$ cat src/rtl/pipeline_scoreboard_pkg.sv
`default_nettype none
// ============================================================================
// Module  : pipeline_scoreboard_pkg
// Brief   : Shared constants, entry type and helpers for the Tnew/Tuse
//           hazard scoreboard.
// Revision: 1.0 - initial release
// ============================================================================
package pipeline_scoreboard_pkg;

  // Forward-select value meaning "take the operand from the register file"
  localparam int FWD_RF = 0;

  // Typical producer latencies (cycles after entering stage 1)
  localparam int TNEW_ALU  = 1;
  localparam int TNEW_LOAD = 2;
  localparam int TNEW_LINK = 0;

  // Typical consumer latencies (cycles after ID until the operand is used)
  localparam int TUSE_ID  = 0;
  localparam int TUSE_EX  = 1;
  localparam int TUSE_MEM = 2;

  // Default field widths of a scoreboard entry for the 5-stage core
  localparam int SB_AW = 5;
  localparam int SB_TW = 2;

  typedef struct packed {
    logic             valid;
    logic [SB_AW-1:0] addr;
    logic [SB_TW-1:0] tnew;
  } sb_entry_t;

  // Ceiling log2, usable in parameter expressions
  function automatic int clog2(input int value);
    int result;
    result = 0;
    for (int v = value - 1; v > 0; v = v >> 1) begin
      result = result + 1;
    end
    return result;
  endfunction

endpackage
`default_nettype wire

$ cat src/rtl/pipeline_scoreboard_slot.sv
`default_nettype none
// ============================================================================
// Module  : scoreboard_slot
// Brief   : One in-flight destination entry. Loads the upstream entry each
//           cycle, optionally decrementing Tnew with saturation at zero.
//           An invalid upstream entry is stored as an all-zero bubble.
// Revision: 1.0 - initial release
// ============================================================================
module scoreboard_slot #(
  parameter int AW  = 5,
  parameter int TW  = 2,
  parameter bit DEC = 1'b1
) (
  input  logic          clk,
  input  logic          reset,
  input  logic          i_valid,
  input  logic [AW-1:0] i_addr,
  input  logic [TW-1:0] i_tnew,
  output logic          o_valid,
  output logic [AW-1:0] o_addr,
  output logic [TW-1:0] o_tnew
);

  logic          r_valid;
  logic [AW-1:0] r_addr;
  logic [TW-1:0] r_tnew;
  logic [TW-1:0] w_tnew_next;

  // Age the incoming Tnew by one stage, never wrapping below zero
  always_comb begin
    w_tnew_next = i_tnew;
    if (DEC && (i_tnew != '0)) begin
      w_tnew_next = i_tnew - TW'(1);
    end
  end

  // Entry register: take the upstream entry or become a bubble
  always_ff @(posedge clk) begin
    if (reset) begin
      r_valid <= 1'b0;
      r_addr  <= '0;
      r_tnew  <= '0;
    end else if (i_valid) begin
      r_valid <= 1'b1;
      r_addr  <= i_addr;
      r_tnew  <= w_tnew_next;
    end else begin
      r_valid <= 1'b0;
      r_addr  <= '0;
      r_tnew  <= '0;
    end
  end

  assign o_valid = r_valid;
  assign o_addr  = r_addr;
  assign o_tnew  = r_tnew;

endmodule
`default_nettype wire

$ cat src/rtl/pipeline_scoreboard.sv
`default_nettype none
// ============================================================================
// Module  : pipeline_scoreboard
// Brief   : Tnew/Tuse hazard scoreboard beside the ID stage. Tracks in-flight
//           destinations in a shift register (slot k = stage k after ID),
//           raises stall when a source is needed before its producer's result
//           exists, and otherwise reports which stage to forward from.
// Revision: 1.0 - initial release
// ============================================================================
module pipeline_scoreboard
  import pipeline_scoreboard_pkg::*;
#(
  parameter  int DEPTH = 3,
  parameter  int AW    = 5,
  parameter  int TW    = 2,
  parameter  int NSRC  = 2,
  localparam int SW    = clog2(DEPTH + 1)
) (
  input  logic               clk,
  input  logic               reset,
  input  logic               i_id_valid,
  input  logic [NSRC*AW-1:0] i_id_src_addr,
  input  logic [NSRC-1:0]    i_id_src_used,
  input  logic [NSRC*TW-1:0] i_id_src_tuse,
  input  logic               i_id_dst_we,
  input  logic [AW-1:0]      i_id_dst_addr,
  input  logic [TW-1:0]      i_id_dst_tnew,
  input  logic               i_flush,
  output logic               o_stall,
  output logic [NSRC*SW-1:0] o_fwd_sel,
  output logic [NSRC-1:0]    o_fwd_rdy,
  output logic [DEPTH-1:0]   o_stage_valid,
  output logic [31:0]        o_stall_cnt
);

  // Slot index 0 holds stage 1 (EX), index DEPTH-1 holds stage DEPTH
  logic [DEPTH-1:0] w_slot_valid;
  logic [AW-1:0]    w_slot_addr [DEPTH];
  logic [TW-1:0]    w_slot_tnew [DEPTH];

  logic               w_load;
  logic               w_stall;
  logic [NSRC-1:0]    w_hz;
  logic [NSRC*SW-1:0] w_fwd_sel;
  logic [NSRC-1:0]    w_fwd_rdy;
  logic [31:0]        r_stall_cnt;

  // Only a real, unflushed, non-stalled writer of a nonzero register is tracked
  assign w_load = i_id_valid && i_id_dst_we && (i_id_dst_addr != '0) && !w_stall && !i_flush;

  generate
    for (genvar k = 0; k < DEPTH; k++) begin : g_slot
      if (k == 0) begin : g_head
        // Stage 1 takes the ID destination with its Tnew as given
        scoreboard_slot #(
          .AW  (AW),
          .TW  (TW),
          .DEC (1'b0)
        ) u_slot (
          .clk     (clk),
          .reset   (reset),
          .i_valid (w_load),
          .i_addr  (i_id_dst_addr),
          .i_tnew  (i_id_dst_tnew),
          .o_valid (w_slot_valid[k]),
          .o_addr  (w_slot_addr[k]),
          .o_tnew  (w_slot_tnew[k])
        );
      end else begin : g_body
        // Later stages shift the previous slot along, one Tnew closer
        scoreboard_slot #(
          .AW  (AW),
          .TW  (TW),
          .DEC (1'b1)
        ) u_slot (
          .clk     (clk),
          .reset   (reset),
          .i_valid (w_slot_valid[k-1]),
          .i_addr  (w_slot_addr[k-1]),
          .i_tnew  (w_slot_tnew[k-1]),
          .o_valid (w_slot_valid[k]),
          .o_addr  (w_slot_addr[k]),
          .o_tnew  (w_slot_tnew[k])
        );
      end
    end
  endgenerate

  // Per source: find the youngest matching producer. Scanning oldest to
  // youngest lets the youngest match overwrite any older one.
  always_comb begin
    w_hz      = '0;
    w_fwd_sel = '0;
    w_fwd_rdy = '0;
    for (int i = 0; i < NSRC; i++) begin
      w_fwd_sel[i*SW +: SW] = SW'(FWD_RF);
      for (int k = DEPTH - 1; k >= 0; k--) begin
        if (i_id_src_used[i] && (i_id_src_addr[i*AW +: AW] != '0) &&
            w_slot_valid[k] && (w_slot_addr[k] == i_id_src_addr[i*AW +: AW])) begin
          w_fwd_sel[i*SW +: SW] = SW'(k + 1);
          w_fwd_rdy[i]          = (w_slot_tnew[k] == '0);
          w_hz[i]               = (w_slot_tnew[k] > i_id_src_tuse[i*TW +: TW]);
        end
      end
    end
  end

  assign w_stall = i_id_valid && (|w_hz);

  // Saturating count of stall cycles
  always_ff @(posedge clk) begin
    if (reset) begin
      r_stall_cnt <= '0;
    end else if (w_stall && (r_stall_cnt != '1)) begin
      r_stall_cnt <= r_stall_cnt + 32'd1;
    end
  end

  assign o_stall       = w_stall;
  assign o_fwd_sel     = w_fwd_sel;
  assign o_fwd_rdy     = w_fwd_rdy;
  assign o_stage_valid = w_slot_valid;
  assign o_stall_cnt   = r_stall_cnt;

endmodule
`default_nettype wire
$ cat config.mk
export PLATFORM = ihp-sg13g2
export DESIGN_NAME = pipeline_scoreboard
export DESIGN_NICKNAME = d
export VERILOG_FILES = /design/src/rtl/pipeline_scoreboard_pkg.sv /design/src/rtl/pipeline_scoreboard_slot.sv /design/src/rtl/pipeline_scoreboard.sv
export SDC_FILE = /design/constraint.sdc
export NUM_CORES = 1
export LEC_CHECK = 0
export ABC_AREA = 1
export BUFFER_PORTS_ARGS = -buffer_cell sg13g2_buf_2
export CORE_MARGIN = 30
export CORE_UTILIZATION = 35
export CTS_CLUSTER_SIZE = 5
export DETAILED_ROUTE_END_ITERATION = 7
export GPL_ROUTABILITY_DRIVEN = 0
export PLACE_DENSITY = 0.66
export REMOVE_ABC_BUFFERS = 1
export SLEW_MARGIN = 20
export SYNTH_ARGS = -nofsm -noshare
export SYNTH_HDL_FRONTEND = slang
export SYNTH_SLANG_ARGS = --single-unit
$ cat constraint.sdc
create_clock -name clk -period 4.5 [get_ports clk]
set_clock_uncertainty 0.15 [all_clocks]
set_input_delay 0.675 -clock clk [delete_from_list [all_inputs] [get_ports clk]]
set_output_delay 0.675 -clock clk [all_outputs]
set_load 0.02 [all_outputs]
==> qor.txt, run 1 <==
drt drc - 0
Worst Path Required - 4.47 ns
P per Cell Area - 120 nW/µm²
Die X - 194 µm
Starting Density - 35.6%
Synth Register Bits - 56
Leak - 663 nW
Post-DRT Antenna Nets - 0
Vias/cell - 5.31
DRT Pass-1 Iters - 5
Max Freq - 300 MHz
Mapped Cells - 444
Tot Pwr - 0.888 mW
Syn Std Cell Area - 6300 µm²
max-slew violations - 0
Synth area leader - dfrbpq_1
slowest CP cell - nand4_1
first-pass GRT wire length - 20000 µm
wire length on Metal3 - 5830 µm
class of the most critical setup path - reg2reg
Post-DP Area - 7270 µm²
nets - 606
Metal4 routed WL - 223 µm
Port Buf Inserts - 69
max-fanout violation count - 0
Max Cap Viol - 0
measured slew at the worst slew-check pin - 0.429 ns
Post-CTS Resized - 0
HPWL Detailed - 11000 µm
CP Max Fanout - 8
clk slew on worst S/H paths - 0.05 ns
Post-CTS Setup Inserts - 0
total grt overflow - 0
largest net degree at the start of global routing - 9
final WL - 13000 µm
layout cell share with drive strength beyond 1 - 16.0%
Post-Layout Cell Count - 576
I/O pins - 70
WL/cell - 22.6 µm
count of cell types in the netlist - 28
chip height - 194 µm
DP Cell Count - 567
wl on Metal2 - 6980 µm
synth top area cells - dfrbpq_1, nand2_1, nor2_1
H-tree depth - 3
r2r setup slk - 1.17 ns
maximum VDD drop - 1.39 mV
CTS Buf Count - 9
crit end category - flip-flop
most used flip-flop cell after synthesis - dfrbpq_1
Hold Buf Count CTS - 0
Area Growth Syn to Fin - 17.5%
Avg Inst Size Synth - 14.2 µm²
Final Instance Area - 7400 µm²
clk sinks - 56
clock latency at the later pin of the worst-skew pair - 0.24 ns
WP data arrival - 3.30 ns
Synth top area share - 43.5%
register area share after synthesis - 43.5%
Hold Path Class - reg2reg
# rows - 35
initial DRC count - 141
Critical Path Source Type - flip-flop
n_taps - 0
status - finished, final reports clean
Critical Path, Cell by Cell - nand3_1 -> nor3_2 -> nand4_1 -> nor3_2 -> nand4_1 -> nor3_2 -> nand4_1 -> nor3_2 -> nand4_1 -> nor3_2 -> nand4_1 -> buf_1 -> buf_1 -> buf_1 -> nand3_1 -> nand2_1 -> nor2_1
antenna violations before repair - 0
Tmin final - 3.33 ns
RSZ-0062 raised after global routing - no
relative slew slack - 82.9%
Yosys Warn Count - 1
Slowest Stage Delay on Critical Path - 0.25 ns
CTS tree - done
Setup WS pre-CTS - 1.21 ns
Clock Path Buffers - 2
# setup viols final - 0
setup_tns - 0 ns
worst setup margin - 1.17 ns
GRT Total Usage - 4.73%
Util after Layout - 41.8%
vias in the first global route - 3031
ANT cells - 0
core area - 17700 µm²
count of final hold-check violations - 0
hold_ws - 0.157 ns
commonest non-fill, non-tap cell in the layout - buf_2
die area - 37700 µm²
commonest non-fill, non-tap cells in the layout - buf_2, nand2_1, dfrbpq_1, tiehi, inv_1
crit share post-route - 74.0%
Vias - 3059
CTS Root Cell - buf_4
logic make-up after synthesis:
family | after synthesis | synth area share (%)
flip-flops | 56 | 43.5
XOR/XNOR | 44 | 10.1
buffers and inverters | 67 | 7.05
AO/OA/AOI/OAI | 41 | 6.16
AND/OR/NAND/NOR | 235 | 33.0
other | 1 | 0.115
flip-flops by register name (all words and copies together), names as in the netlist:
signal / count
g_slot.g_body.u_slot.o_addr: 10
g_slot.g_body.u_slot.o_tnew: 4
g_slot.g_body.u_slot.o_valid: 2
g_slot.g_head.u_slot.o_addr: 5
g_slot.g_head.u_slot.o_tnew: 2
g_slot.g_head.u_slot.o_valid: 1
o_stall_cnt: 32
routing by layer:
layer | share of wire [%] | GRT usage (%)
Metal5 | 0.054 | 0
Metal4 | 1.7 | 0
Metal3 | 45 | 7.49
Metal2 | 54 | 11.9
critical path, delay by kind of cell, from the launching register on:
kind                   cells  cell delay [ns]
AND/OR/NAND/NOR           14             2.31
buffers and inverters      3             0.50
flip-flops                 1             0.24
where the power goes:
part	internal (mW)	switching (mW)
registers	0.672	0.000907
logic	0.0167	0.0243
clock network	0.0738	0.0996
total	0.762	0.125
synth_stat cells, types with 2 or more instances:
cell type	instances
a22oi_1	7
inv_1	48
buf_8	2
dfrbpq_1	56
buf_2	3
nor4_1	7
nand3_1	35
nand4_1	13
xor2_1	23
nor2_2	2
nand2b_1	11
a21oi_1	25
nor2_1	47
o21ai_1	8
nor2b_1	30
and2_1	2
nand2_1	59
buf_1	13
and3_1	5
nor3_1	11
nor3_2	10
xnor2_1	21
final timing paths:
| path | from | end | cells past startpoint |
|---|---|---|---|
| worst max-delay path | o_stall_cnt[0] | o_stall_cnt[7] | 17 |
| worst min-delay path | g_slot[1].g_body.u_slot.o_addr[1] | g_slot[2].g_body.u_slot.o_addr[1] | 1 |
| worst max register to register | o_stall_cnt[0] | o_stall_cnt[7] | 17 |
| worst min register to register | g_slot[1].g_body.u_slot.o_addr[1] | g_slot[2].g_body.u_slot.o_addr[1] | 1 |
layout make-up:
| cell class | count | area, µm² |
|---|---|---|
| Multi-Input combinational cell | 320 | 3110 |
| Sequential cell | 56 | 2740 |
| Fill cell | 1147 | 10300 |
| Timing Repair Buffer | 87 | 757 |
| Tie cell | 56 | 406 |
| Inverter | 48 | 261 |
| Clock buffer | 9 | 131 |
Note: power is estimated with default switching activity, not from simulation.
==> run 2, diff against run 1 <==
--- a/config.mk
+++ b/config.mk
@@ -5,14 +5,14 @@
 export SDC_FILE = /design/constraint.sdc
 export NUM_CORES = 1
 export LEC_CHECK = 0
-export ABC_AREA = 1
+export ABC_AREA = 0
 export BUFFER_PORTS_ARGS = -buffer_cell sg13g2_buf_2
 export CORE_MARGIN = 30
 export CORE_UTILIZATION = 35
 export CTS_CLUSTER_SIZE = 5
 export DETAILED_ROUTE_END_ITERATION = 7
 export GPL_ROUTABILITY_DRIVEN = 0
-export PLACE_DENSITY = 0.66
+export PLACE_DENSITY = 0.69
 export REMOVE_ABC_BUFFERS = 1
 export SLEW_MARGIN = 20
 export SYNTH_ARGS = -nofsm -noshare
==> constraint.sdc (replaced) <==
create_clock -name clk -period 2.85 [get_ports clk]
set_clock_uncertainty 0.15 [all_clocks]
set_input_delay 0.4275 -clock clk [delete_from_list [all_inputs] [get_ports clk]]
set_output_delay 0.4275 -clock clk [all_outputs]
set_load 0.02 [all_outputs]
==> run 2 against run 1 <==
  * Flip-flop and latch count is the same
  * Critical path depth shrank 8
  * Sequential share of layout area is 2.0 points higher
  * Power is 58% higher
  * Area after synthesis down 6.2%
  * Cell count shrank 14%
==> qor.txt, run 2 <==
antenna violations before repair - 0 (unchanged)
CP delay by family, top - simple AND/OR/NAND/NOR gates
clk sinks - 56 (unchanged)
HPWL Detailed - 10500 µm (-4.6%)
Mapped Cells - 363 (-18%)
WL/cell - 25.2 µm (+11%)
Starting Density - 35.5% (-0.076 points)
n_taps - 0 (unchanged)
RSZ-0062 raised after global routing - no
WP buf/inv - 2 (-1)
GRT Total Usage - 4.69% (-0.031 points)
XOR/XNOR Fraction of Synth Area - 7.86% (-2.3 points)
layout cell share with drive strength beyond 1 - 17.7% (+1.7 points)
maximum VDD drop - 2.68 mV (+93%)
relative slew slack - 84.0% (+1.1 points)
Synth top area share - 46.4% (+2.9 points)
clock latency at the later pin of the worst-skew pair - 0.23 ns (about the same)
final WL - 12500 µm (-4.0%)
CP Max Fanout - 6 (-2)
Top cell by count, worst path - buf_2
Leak - 623 nW (-5.9%)
Area Growth Syn to Fin - 18.8%
count of cell types in the netlist - 33 (+18%)
status - finished, final reports clean
largest net degree at the start of global routing - 9 (unchanged)
ANT cells - 0 (unchanged)
area of the multi-input gates - 2880 µm² (-7.4%)
Critical Path, Cell by Cell - buf_2 -> xnor2_1 -> nand4_1 -> nor3_1 -> a21oi_1 -> a22oi_1 -> or2_1 -> and2_1 -> buf_2
Tmin final - 2.38 ns
Worst setup startpoint - i_id_src_addr[9]
H-tree depth - 3 (unchanged)
Max Freq - 421 MHz
P per Cell Area - 199 nW/µm² (+66%)
# setup viols final - 0 (unchanged)
CTS tree - done
register area share after synthesis - 46.4% (+2.9 points)
area fraction in compound gates after synthesis - 9.57% (+3.4 points)
Critical Path Source Type - input port
Post-DP Area - 6890 µm² (-5.3%)
measured slew at the worst slew-check pin - 0.401 ns (-0.0282 ns)
Hold Path Class - reg2reg
CTS Root Cell - buf_4
CP endpoint - o_stall
Vias - 2828 (-7.6%)
Syn Std Cell Area - 5910 µm² (-6.2%)
Post-DRT Antenna Nets - 0 (unchanged)
crit share post-route - 83.4%
Yosys Warn Count - 1 (unchanged)
DRT Pass-1 Iters - 4 (-1)
vias in the first global route - 2850 (-6.0%)
CTS Buf Count - 9 (unchanged)
Max Cap Viol - 0 (unchanged)
Clock Path Buffers - 2 (unchanged)
slowest CP cell - nor3_1
Final Instance Area - 7020 µm² (-5.2%)
Post-CTS Setup Inserts - 0 (unchanged)
Port Buf Inserts - 69 (unchanged)
Post-synth top cells - dfrbpq_1, xnor2_1, a21oi_1, nor2_1, o21ai_1
synth top area cells - dfrbpq_1, xnor2_1, a21oi_1
sw frac - 14.1% (+0.077 points)
Worst Path Required - 2.27 ns (-2.20 ns)
die area - 36100 µm² (-4.3%)
simple-gate share of the synthesized area - 28.2% (-4.8 points)
Slowest Stage Delay on Critical Path - 0.37 ns (+0.12 ns)
Vias/cell - 5.69 (+7.1%)
Sequential Power Share - 76.0% (+0.2 points)
Logic pwr share - 4.3% (-0.3 points)
Hold Buf Count CTS - 0 (unchanged)
register area - 2740 µm² (unchanged)
reg2reg end - o_stall_cnt[14]
count leader, synth - dfrbpq_1
max-slew violations - 0 (unchanged)
I/O pins - 70 (unchanged)
count of final hold-check violations - 0 (unchanged)
Post-CTS Resized - 0 (unchanged)
nets - 527 (-13%)
max reg flops - 32 (unchanged)
clk slew on worst S/H paths - 0.05 ns (about the same)
first-pass GRT wire length - 19100 µm (-4.3%)
Sw Pwr - 0.198 mW (+58%)
mux contribution to synthesized area - 3.07% (+3.1 points)
Internal - 1.20 mW (+57%)
drt drc - 0 (unchanged)
core area - 16700 µm² (-6.0%)
most used flip-flop cell after synthesis - dfrbpq_1
Levels on crit path - 9 (-8)
WP data arrival - 1.80 ns (-1.50 ns)
class of the most critical setup path - in2out
fillers - 1058 (-7.8%)
Reg2Reg Depth - 10 (-7)
crit end category - primary output
Synth Register Bits - 56 (unchanged)
# rows - 34 (-2.9%)
Die X - 190 µm (-2.2%)
chip height - 190 µm (-2.2%)
commonest non-fill, non-tap cell in the layout - buf_2
setup_tns - 0 ns (unchanged)
Worst R2R Start - o_stall_cnt[1]
max-fanout violation count - 0 (unchanged)
Synth area leader - dfrbpq_1
Clock Power Share - 19.7% (about the same)
largest family of logic cells by synthesized area - simple AND/OR/NAND/NOR gates
Avg Inst Size Synth - 16.3 µm² (+15%)
Hold Path Depth - 1 (unchanged)
total grt overflow - 0 (unchanged)
commonest non-fill, non-tap cells in the layout - buf_2, dfrbpq_1, tiehi
r2r setup slk - 0.51 ns (-0.66 ns)
initial DRC count - 115 (-18%)
-- run 2: cells by family (layout without fill, tap and decap cells) --
group	Yosys count	in the layout
simple gates	168	168
compound gates	60	60
flops	56	56
buf+inv	36	115
xor+xnor	32	32
mux	10	10
other cells	1	56
-- run 2: worst register-to-register path, stage delays in order, from the launching register on --
cell	delay [ns]
dfrbpq_1	0.25
nand4_1	0.38
or2_1	0.29
nor2_2	0.08
and4_1	0.22
a21oi_1	0.12
o21ai_1	0.19
buf_2	0.23
buf_2	0.14
nor2b_2	0.04
mux2_1	0.13
-- run 2: worst min-delay path by stage --
stage                                            from                                 to  slack (ns)
floorplan           g_slot[0].g_head.u_slot.o_tnew[0]  g_slot[1].g_body.u_slot.o_tnew[0]        0.11
global placement    g_slot[1].g_body.u_slot.o_tnew[0]  g_slot[2].g_body.u_slot.o_tnew[0]        0.15
detailed placement  g_slot[1].g_body.u_slot.o_tnew[0]  g_slot[2].g_body.u_slot.o_tnew[0]        0.14
CTS                 g_slot[1].g_body.u_slot.o_tnew[0]  g_slot[2].g_body.u_slot.o_tnew[0]        0.16
global route                         i_id_dst_tnew[1]  g_slot[0].g_head.u_slot.o_tnew[1]        0.17
finish              g_slot[1].g_body.u_slot.o_tnew[0]  g_slot[2].g_body.u_slot.o_tnew[0]        0.15
-- run 2: power by group through the flow --
stage	Clock, mW	Sequential, mW	Combinational (mW)
finish	0.275	1.06	0.0605
global route	0.317	1.06	0.0682
CTS	0.291	1.06	0.0595
detailed placement	0	1.08	0.0592
global placement	0	1.08	0.0566
floorplan	0	1.08	0.0264
-- run 2: layout make-up --
type	instances	share of cell area, %
multi-input cells	270	41.0
clock buffers	9	1.86
flip-flops and latches	56	39.1
inverters	21	1.63
tie cells	56	5.79
repair buffers	85	10.7
-- run 2: per-layer routing --
metal   up-vias  GRT usage, %  routed length (µm)
Metal1     1515             -                   -
Metal2     1250          12.2                6770
Metal3       63          7.12                5400
Metal4        0             0                 346
Metal5        -             0                   0
-- run 2: stage by stage --
step | setup slack [ns] | cells | hold WS, ns | utilization [%] | power (mW)
after CTS | 0.462 | 497 | 0.157 | 42.2 | 1.41
after global placement | 0.378 | 488 | 0.149 | 41.4 | 1.13
after detailed placement | 0.278 | 488 | 0.143 | 41.4 | 1.14
after floorplan | 0.163 | 403 | 0.114 | - | 1.10
final | 0.472 | 497 | 0.154 | 42.2 | 1.40
after global routing | 0.317 | 497 | 0.166 | 42.2 | 1.45
==> run 3, diff against run 2 <==
==> constraint.sdc (replaced) <==
create_clock -name clk -period 2 [get_ports clk]
set_clock_uncertainty 0.15 [all_clocks]
set_input_delay 0.3 -clock clk [delete_from_list [all_inputs] [get_ports clk]]
set_output_delay 0.3 -clock clk [all_outputs]
set_load 0.02 [all_outputs]
==> run 3 against run 2 <==
  * Routed wire length is 4.5% higher
  * Register-to-register slack worse by 0.43 ns
  * Die area stayed put
  * Combinational power is 59% higher
  * Worst setup slack worse by 0.41 ns
  * Core utilization is 2.3 points higher
  * Critical endpoint unchanged
  * Largest cell class unchanged
  * Highest routed layer unchanged
==> qor.txt, run 3 (synthesis gave the netlist of run 2 again) <==
status - finished, final reports clean
Hold Path Depth - 2 (+1)
drt drc - 0 (unchanged)
Worst Path Required - 1.55 ns (-0.72 ns)
CTS Buf Count - 9 (unchanged)
Reg2Reg Depth - 12 (+2)
clk slew on worst S/H paths - 0.05 ns (about the same)
Hold Path Class - in2reg
WL/cell - 24.6 µm (-2.4%)
GRT Total Usage - 4.88% (+0.18 points)
Vias - 2937 (+3.9%)
layout cell share with drive strength beyond 1 - 20.1% (+2.4 points)
Max Cap Viol - 0 (unchanged)
register area - 2750 µm² (+0.33%)
I/O pins - 70 (unchanged)
Metal3 Use GR - 7.70% (+0.58 points)
commonest non-fill, non-tap cell in the layout - buf_2
core area - 16700 µm² (unchanged)
HPWL Detailed - 10700 µm (+2.1%)
largest net degree at the start of global routing - 9 (unchanged)
DRT Pass-1 Iters - 4 (unchanged)
WP buf/inv - 3 (+1)
Worst R2R Start - g_slot[1].g_body.u_slot.o_addr[4]
WP data arrival - 1.49 ns (-0.31 ns)
crit share post-route - 97.1%
Starting Density - 35.5% (unchanged)
max reg flops - 32 (unchanged)
Metal2 usage in global routing - 12.3% (+0.074 points)
CTS tree - done
measured slew at the worst slew-check pin - 0.337 ns (-0.0638 ns)
initial DRC count - 149 (+30%)
commonest non-fill, non-tap cells in the layout - buf_2, tiehi, dfrbpq_1
# rows - 34 (unchanged)
reg2reg end - o_stall_cnt[14]
max-fanout violation count - 0 (unchanged)
Tmin final - 1.94 ns
CP Max Fanout - 4 (-2)
fillers - 1035 (-2.2%)
chip height - 190 µm (unchanged)
crit end category - primary output
class of the most critical setup path - in2out
gr busiest metal - Metal2
CP delay by family, top - simple AND/OR/NAND/NOR gates
Slowest Stage Delay on Critical Path - 0.21 ns (-0.16 ns)
n_taps - 0 (unchanged)
Die X - 190 µm (unchanged)
clock latency at the later pin of the worst-skew pair - 0.24 ns (about the same)
final WL - 13100 µm (+4.5%)
max-slew violations - 0 (unchanged)
Clock Path Buffers - 2 (unchanged)
vias in the first global route - 3062 (+7.4%)
Area Growth Syn to Fin - 25.3%
hold worst-path end - g_slot[0].g_head.u_slot.o_addr[0]
Critical Path, Cell by Cell - buf_2 -> or4_1 -> o21ai_1 -> buf_2 -> or3_1 -> or4_1 -> a22oi_1 -> or2_2 -> and2_1 -> buf_8
RSZ-0062 raised after global routing - yes
Critical Path Source Type - input port
CTS Root Cell - buf_4
Leak - 604 nW (-3.1%)
Util after Layout - 44.5% (+2.3 points)
Port Buf Inserts - 69 (unchanged)
GR Layer Usage Metal4 - 0% (unchanged)
count of final hold-check violations - 0 (unchanged)
area of the multi-input gates - 2920 µm² (+1.3%)
nets - 562 (+6.6%)
relative slew slack - 86.6% (+2.5 points)
Vias/cell - 5.52 (-3.0%)
HP Start - i_id_dst_addr[0]
total grt overflow - 0 (unchanged)
# setup viols final - 0 (unchanged)
H-tree depth - 3 (unchanged)
P per Cell Area - 272 nW/µm² (+37%)
ANT cells - 0 (unchanged)
antenna violations before repair - 0 (unchanged)
clk sinks - 56 (unchanged)
Post-DRT Antenna Nets - 0 (unchanged)
maximum VDD drop - 2.72 mV (+1.4%)
Tot Pwr - 2.02 mW (+44%)
die area - 36100 µm² (unchanged)
first-pass GRT wire length - 20300 µm (+6.2%)
Max Freq - 515 MHz
r2r setup slk - 0.08 ns (-0.43 ns)
hold_ws - 0.0599 ns (-0.0944 ns)
slowest CP cell - or4_1
Hold Buf Count CTS - 0 (unchanged)
## run 3: cell count changes in the layout (fill, tap and decap cells not counted), sizes merged
cell,before,now
buf,94,129
## run 3: cell type report
| type | count | area share [%] |
|---|---|---|
| sequential | 56 | 37.2 |
| tie | 56 | 5.49 |
| timing repair buffer | 120 | 14.7 |
| inverter | 21 | 1.54 |
| multi-input combinational | 270 | 39.4 |
| clock buffer | 9 | 1.76 |
## run 3: power by group
part,total [mW],internal (mW),switching [mW]
clock network,0.408,0.166,0.241
registers,1.51,1.51,0.00234
logic,0.0959,0.0389,0.0569
## run 3: layer usage
| metal | wire, µm | vias up |
|---|---|---|
| Metal1 | - | 1581 |
| Metal2 | 7100 | 1309 |
| Metal3 | 5790 | 47 |
| Metal4 | 185 | 0 |
| Metal5 | 0 | - |
## run 3: how the worst max path moves through the flow
stage,from,end,slack [ns],cells past startpoint
floorplan,i_id_src_addr[7],o_stall_cnt[10],-0.56,8
global placement,i_id_src_addr[4],o_stall_cnt[18],-0.04,11
detailed placement,i_id_src_addr[4],o_stall_cnt[18],-0.11,11
CTS,g_slot[2].g_body.u_slot.o_addr[3],o_stall,0.003,8
global route,i_id_src_addr[7],o_stall_cnt[16],-0.06,13
finish,i_id_src_addr[1],o_stall,0.06,10
## run 3: metrics by stage
step	instances	setup WS, ns	instance area (µm²)	setup TNS (ns)
2_1_floorplan	403	-0.559	6140	-12.30
3_3_place_gp	515	-0.0396	7140	-0.355
3_5_place_dp	515	-0.114	7140	-2.15
4_1_cts	529	0.00294	7340	0
5_1_grt	532	-0.0639	7410	-0.513
6_report	532	0.0576	7410	0
## run 3: repair_timing
action,CTS,global route
resized for setup,7,7
setup buffers,5,5
pin swaps,6,16
endpoints found under the setup margin,1,29
